--- config.mk ---
export PLATFORM = asap7
export DESIGN_NAME = binary_window_conv
export DESIGN_NICKNAME = d
export VERILOG_FILES = /design/src/rtl/binary_window_conv.sv
export SDC_FILE = /design/constraint.sdc
export NUM_CORES = 1
export LEC_CHECK = 0
export ABC_AREA = 1
export ABC_CLOCK_PERIOD_IN_PS = 446
export BUFFER_PORTS_ARGS = -buffer_cell BUFx2_ASAP7_75t_R
export CORE_UTILIZATION = 35
export CORNER = TC
export CTS_BUF_LIST = BUFx8_ASAP7_75t_R
export DETAILED_ROUTE_END_ITERATION = 10
export GPL_TIMING_DRIVEN = 0
export PLACE_DENSITY = 0.57
export SLEW_MARGIN = 10
export SYNTH_ARGS = -nofsm -noshare
export SYNTH_HDL_FRONTEND = slang
export SYNTH_SLANG_ARGS = --single-unit
export TNS_END_PERCENT = 20
--- constraint.sdc ---
# times in ps, capacitances in fF
create_clock -name clk -period 446 [get_ports clk]
set_input_delay 22.3 -clock clk [delete_from_list [all_inputs] [get_ports clk]]
set_output_delay 22.3 -clock clk [all_outputs]
set_load 5 [all_outputs]
--- src/rtl/binary_window_conv.sv ---
// Binary (XNOR/popcount) convolution stage: consumes one KxK binary window at
// a time from the sliding-window stage, compares it against a stored binary
// kernel, thresholds the match count and writes one bit per window to an
// output RAM in raster order.
module binary_window_conv #(
    parameter int IMAGE_ROW_LEN  = 32,
    parameter int IMAGE_COL_LEN  = 32,
    parameter int KERNEL_SIZE    = 3,
    parameter int STRIDE         = 1,
    parameter int OUT_ADDR_WIDTH = 10,
    localparam int KK = KERNEL_SIZE * KERNEL_SIZE,
    localparam int CW = $clog2(KK + 1)
) (
    input  logic                      clk,
    input  logic                      rst,
    input  logic                      start,
    input  logic [KK-1:0]             win_in,
    input  logic                      win_valid,
    output logic                      slide,
    input  logic                      weight_load,
    input  logic [KK-1:0]             weight_in,
    input  logic [CW-1:0]             threshold_in,
    output logic [OUT_ADDR_WIDTH-1:0] out_w_addr,
    output logic                      out_w_data,
    output logic                      out_w_en,
    output logic                      busy,
    output logic                      done
);

    localparam int OUT_ROWS = (IMAGE_ROW_LEN - KERNEL_SIZE) / STRIDE + 1;
    localparam int OUT_COLS = (IMAGE_COL_LEN - KERNEL_SIZE) / STRIDE + 1;
    localparam int N_OUT    = OUT_ROWS * OUT_COLS;
    localparam logic [OUT_ADDR_WIDTH-1:0] LAST_ADDR = OUT_ADDR_WIDTH'(N_OUT - 1);

    typedef enum logic [2:0] {
        IDLE     = 3'd0,
        WAIT_WIN = 3'd1,
        XNOR     = 3'd2,
        EVAL     = 3'd3,
        NEXT     = 3'd4,
        DONE     = 3'd5
    } state_t;

    state_t                    state;
    state_t                    state_nxt;
    logic [KK-1:0]             weights;
    logic [CW-1:0]             threshold;
    logic [OUT_ADDR_WIDTH-1:0] win_cnt;

    // Datapath pipeline: x_p0 holds the XNOR match vector, pc_p1 its popcount.
    logic [KK-1:0]             x_p0;
    logic [CW-1:0]             pc_p1;

    // Number of set bits in a match vector; range 0..KK fits in CW bits.
    function automatic logic [CW-1:0] popcount(input logic [KK-1:0] v);
        logic [CW-1:0] c;
        c = '0;
        for (int i = 0; i < KK; i++) begin
            c = c + CW'(v[i]);
        end
        return c;
    endfunction

    // Binary activation: unsigned compare, so threshold 0 always fires and a
    // threshold above KK never does.
    function automatic logic activate(input logic [CW-1:0] pc,
                                      input logic [CW-1:0] thr);
        return (pc >= thr);
    endfunction

    // FSM state register.
    always_ff @(posedge clk) begin
        if (rst) begin
            state <= IDLE;
        end else begin
            state <= state_nxt;
        end
    end

    // Kernel and threshold registers, writable only while idle so a pass
    // always sees one consistent kernel.
    always_ff @(posedge clk) begin
        if (rst) begin
            weights   <= '0;
            threshold <= '0;
        end else if (state == IDLE && weight_load) begin
            weights   <= weight_in;
            threshold <= threshold_in;
        end
    end

    // Window counter doubles as the output address; it stops at the last
    // address instead of wrapping.
    always_ff @(posedge clk) begin
        if (rst) begin
            win_cnt <= '0;
        end else if (state == IDLE && start) begin
            win_cnt <= '0;
        end else if (state == EVAL && win_cnt != LAST_ADDR) begin
            win_cnt <= win_cnt + OUT_ADDR_WIDTH'(1);
        end
    end

    // Stage p0: window accepted, XNOR against the kernel.
    always_ff @(posedge clk) begin
        if (state == WAIT_WIN && win_valid) begin
            x_p0 <= ~(win_in ^ weights);
        end
    end

    // Stage p1: popcount of the match vector.
    always_ff @(posedge clk) begin
        if (state == XNOR) begin
            pc_p1 <= popcount(x_p0);
        end
    end

    // Next-state logic and per-state output strobes.
    always_comb begin
        state_nxt  = state;
        slide      = 1'b0;
        out_w_en   = 1'b0;
        out_w_data = 1'b0;
        done       = 1'b0;
        case (state)
            IDLE: begin
                if (start) begin
                    state_nxt = WAIT_WIN;
                end
            end
            WAIT_WIN: begin
                if (win_valid) begin
                    state_nxt = XNOR;
                end
            end
            XNOR: begin
                state_nxt = EVAL;
            end
            EVAL: begin
                out_w_en   = 1'b1;
                out_w_data = activate(pc_p1, threshold);
                state_nxt  = (win_cnt == LAST_ADDR) ? DONE : NEXT;
            end
            NEXT: begin
                slide     = 1'b1;
                state_nxt = WAIT_WIN;
            end
            DONE: begin
                done      = 1'b1;
                state_nxt = IDLE;
            end
            default: begin
                state_nxt = IDLE;
            end
        endcase
    end

    assign busy       = (state != IDLE);
    assign out_w_addr = win_cnt;

endmodule
== Word-level counts from Yosys, hierarchy flattened ==
Index checks and enable logic that the tools add are counted.

* Shift operators: 0
* Equality and inequality tests: 9
* Multiplexer cells: 8
* Reduce and logical (&&, ||, !) cells: 8
* Bitwise logic cells: 2
* Magnitude comparators: 1
* $mul: 0
* Divide/modulo/power cells: 0
* $add $sub $neg: 9

{| class="wikitable"
|+ Operators with widths
! operator !! count
|-
| 4-bit by 1-bit adder with 4-bit output || 5
|-
| 3-bit case mux with 5 select lines || 1
|-
| 10-bit by 1-bit adder with 10-bit output (second input constant) || 1
|-
| 10-bit == test (second input constant) || 1
|-
| 10-bit != test (second input constant) || 1
|-
| 9-bit NOT || 1
|-
| 9-bit XOR || 1
|-
| 3-bit by 2-bit == test with 1-bit output (second input constant) || 2
|-
| 3-bit == test (second input constant) || 2
|-
| 3-bit 2-to-1 mux || 2
|-
| 1-bit 2-to-1 mux || 5
|-
| 3-bit by 1-bit adder with 4-bit output || 1
|-
| 4-bit >= comparator || 1
|-
| 1-bit logical AND || 4
|-
| 2-bit != test (second input constant) || 2
|-
| 2-bit by 1-bit adder with 3-bit output || 1
|-
| 3-bit by 1-bit == test with 1-bit output (second input constant) || 1
|-
| 3-bit logical NOT || 1
|-
| 3-bit nonzero test || 1
|-
| 1-bit by 1-bit adder with 2-bit output || 1
|-
| 2-bit AND reduction || 1
|-
| 2-bit OR reduction || 1
|}

* Register bits after elaboration: 39
* Memory bits (read-only): 0
* Logic and storage cells: 43
* Memories: 0
* Output and inout bits: 15
* Latch bits: 0
* Input bits: 27
* RAM bits: 0

== Logic depth before layout (Yosys ltp) ==
* Word-level depth: 8
* Mapped depth: 9

== Worst setup path after synthesis ==
OpenSTA, ideal clock, no wires.

* Kind: reg-to-reg
* Start: register x_p0[1]
* End: register pc_p1[2]
* Cell stages (with the launch flop): 10
* Data required time: 424.6 ps
* Buffers on the path: 0
* Arrival: 358.4 ps
* Library setup time: 21.4 ps
* Path slack: 66.2 ps
* Path through: DFFHQNx1 FAx1 FAx1 INVx1 FAx1 FAx1 INVx1 NOR2x1 XOR2x2 AOI22x1

* Word-level cells in the longest chain between the ends: 8

{| class="wikitable"
|+ RTL lines
! element !! RTL line !! text
|-
| start: declaration || 51 || <nowiki>logic [KK-1:0] x_p0;</nowiki>
|-
| start signal: assignment || 107 || <nowiki>x_p0 <= ~(win_in ^ weights);</nowiki>
|-
| 1-bit by 1-bit adder with 2-bit output || 59 || <nowiki>c = c + CW'(v[i]);</nowiki>
|-
| 2-bit by 1-bit adder with 3-bit output || 59 ||
|-
| 3-bit by 1-bit adder with 4-bit output || 59 ||
|-
| 4-bit by 1-bit adder with 4-bit output (5 in a row) || 59 ||
|-
| end signal: assignment || 114 || <nowiki>pc_p1 <= popcount(x_p0);</nowiki>
|-
| end: declaration || 52 || <nowiki>logic [CW-1:0] pc_p1;</nowiki>
|}

Every way passes these cells.
A chain may end at the register's enable or synchronous reset.

== Final worst setup path ==
Ends and elaborated chain as after synthesis.

==> metrics.yaml <==
cp.buffers_inverters: 2
pwr-share-clk: 0.187
crit_family: "adder cells"
rsz0062_at_grt: "no"
routed_wirelength_um: 513
hold_class: "input pin to flop"
globalRoute.totalOverflow: 0
multi_input_area_um2: 16.9
area_growth_pct: 19.9
worstPathCellList: "FAx1, FAx1, INVx1, FAx1, FAx1, INVx1, NOR2x1, XOR2x2, AOI22x1"
dieWidth_um: 11.4
fill_cells: 460
drt-pass1-iter-count: 4
clkSlewWorstSetupHoldPaths_ps: 18
root_buffer: "BUFx8"
core_area_um2: 85.3
p_int_mw: 0.282
clk_latency_ps: 49
register_area_um2: 11.4
status: "complete, no violations"
final_cell_mix: "BUFx2 (45), DFFHQNx1 (39), NAND2x1 (25)"
p_switching_mw: 0.146
die_y_um: 11.4
p_per_area_nw_per_um2: 11700
ir_drop_mv: 4.14
vias: 1929
finClkSkew_ps: 3.05
n_antenna_cell: 0
grt_pass1_wl_um: 879
power_switching_share: 0.341
slew_headroom: 0.714
maxSlewViolCount: 0
cpMostUsedCell: "FAx1"
initial_core_util: 0.359
fp.dieArea_um2: 129
p_total_mw: 0.429
final_common_cell: "BUFx2"
ys_seq_elements: 39
grtUsageTotal: 0.0548
slowest_stage: "FAx1"
synthesis.area_um2: 30.6
avgSynthCellArea_um2: 0.137
remaining_drc_errors: 0
htreeDepth: 2
final.period_utilization: 0.896
pre_cts_slack_ps: 38.1
drt-initial-drc-count: 48
syn_inst: 223
cts_tree: "done"
fin_nets: 302
io_buffers: 41
vias_per_cell: 5.67
place_congestion: 0.522
criticalPathCategory: "flop to flop"
p_comb_frac: 0.446
stdcell_count: 340
cts-buffers-inserted: 5
cp-start-kind: "flop"
cts_resized: 0
wire_per_inst_um: 1.51
fin_tns_setup_ps: 0
synth_cell_type_count: 35
critPathMaxStageDelay_ps: 68
critPathMaxFanout: 3
clock_sinks: 39
grt_max_degree: 14
grt_pass1_vias: 2023
finalHoldViolations: 0
synth_nets: 254
synth_seq_area_share: 0.371
fmax_mhz: 2500
dp.cells: 332
rows: 34
cts_hold_buf: 0
postCtsSetupRepairBufs: 0
cp_data_required_time_ps: 481
cap_viol_max_count: 0
setup_violations: 0
arrival_ps: 435
drive_gt1_frac: 0.463
fin_ws_ps: 46.3
endpoint_kind: "flop"
p_leak_nw: 31.0
clockBufferDepth: 2
ant_nets: 0
tightestPinTransition_ps: 91.4
post-route-util: 0.430
period_minus_slack_ps: 400
hpwlAfterDp_um: 411
boundaryPins: 42
yosys_warnings: 1
seq_power_share: 0.367
-- cell families (layout without fill, tap and decap cells) --
logic type               after synthesis  count (layout)  share of synthesized area
AO/OA/AOI/OAI                         54              54                      0.190
AND/OR/NAND/NOR                       69              69                      0.243
buffers and inverters                 39              88                     0.0767
XOR/XNOR                              16              16                     0.0838
flip-flops                            39              39                      0.371
adder cells (fa/ha/maj)                6               6                     0.0352
-- through the flow --
| step | cell area (um2) | hold slack [ps] |
|---|---|---|
| after floorplan | 30.6 | 40.4 |
| after global placement | 35.6 | 55.1 |
| after detailed placement | 35.6 | 55.5 |
| after CTS | 36.7 | 3.31 |
| after global routing | 36.7 | 3.70 |
| final | 36.7 | 3.19 |
-- routing by layer --
metal	vias to the layer above	share of wire	wire [um]	global-route usage
M1	816	-	-	-
M2	1025	0.43	220	0.121
M3	69	0.46	234	0.102
M4	19	0.070	36	0.0249
M5	0	0.043	22	0.0219
M6	0	0	0	0
M7	-	0	0	0
-- state kept, by name, indices dropped and copies added (netlist names) --
signal      flops
pc_p1           4
threshold       4
weights         9
state           3
x_p0            9
out_w_addr     10
-- power groups by stage --
stage               sequential [mW]  combinational, mW  clock, mW
finish                        0.157              0.191     0.0800
global placement              0.162              0.191          0
floorplan                     0.160              0.174          0
CTS                           0.158              0.192     0.0814
global route                  0.159              0.201     0.0841
detailed placement            0.161              0.191          0
-- tightest hold or removal path, cell delays in order --
cell     delay [ps]
BUFx2            14
XNOR2x2          22
OAI21x1           8
-- Yosys cell counts --
cell type,number,share of area
AND3x4,3,0.020
BUFx6f,2,0.0095
INVx5,1,0.0033
NAND3x1,1,0.0052
NOR2x2,3,0.014
XNOR2x2,6,0.031
AO21x2,1,0.0033
INVx2,6,0.011
AOI22x1,1,0.0048
OAI21x1,8,0.030
MAJx2,2,0.0086
INVx1,22,0.031
NAND2x2,4,0.019
AND3x2,1,0.0033
OR3x1,1,0.0029
NAND2x1,25,0.071
OA22x2,1,0.0048
AND2x2,3,0.0086
OR4x1,1,0.0033
AND3x1,11,0.031
OA211x2,14,0.053
AND4x2,2,0.0076
AO21x1,14,0.040
AOI21x1,6,0.023
OA21x2,9,0.030
NAND3x2,1,0.0095
DFFHQNx1,39,0.37
INVx6,1,0.0038
NOR3x1,4,0.021
FAx1,4,0.027
BUFx2,4,0.0095
INVx3,2,0.0048
XOR2x2,10,0.052
BUFx3,1,0.0029
NOR2x1,9,0.026
-- path summary, 6_finish.rpt --
path / startpoint / endpoint / slack [ps] / cells past startpoint
min reg2reg: pc_p1[3] / pc_p1[3] / 55 / 1
min: win_in[3] / x_p0[3] / 3 / 3
max reg2reg: x_p0[1] / pc_p1[2] / 46 / 9
max: x_p0[1] / pc_p1[2] / 46 / 9
-- final cells by class --
| cell class | instances | share of cell area |
|---|---|---|
| buffer | 7 | 0.0183 |
| clock inverter | 3 | 0.00636 |
| timing repair buffer | 41 | 0.0814 |
| sequential | 39 | 0.310 |
| multi-input combinational | 145 | 0.460 |
| tap | 68 | 0.0540 |
| inverter | 32 | 0.0457 |
| clock buffer | 5 | 0.0238 |
Power figures use the tool's default switching activity.
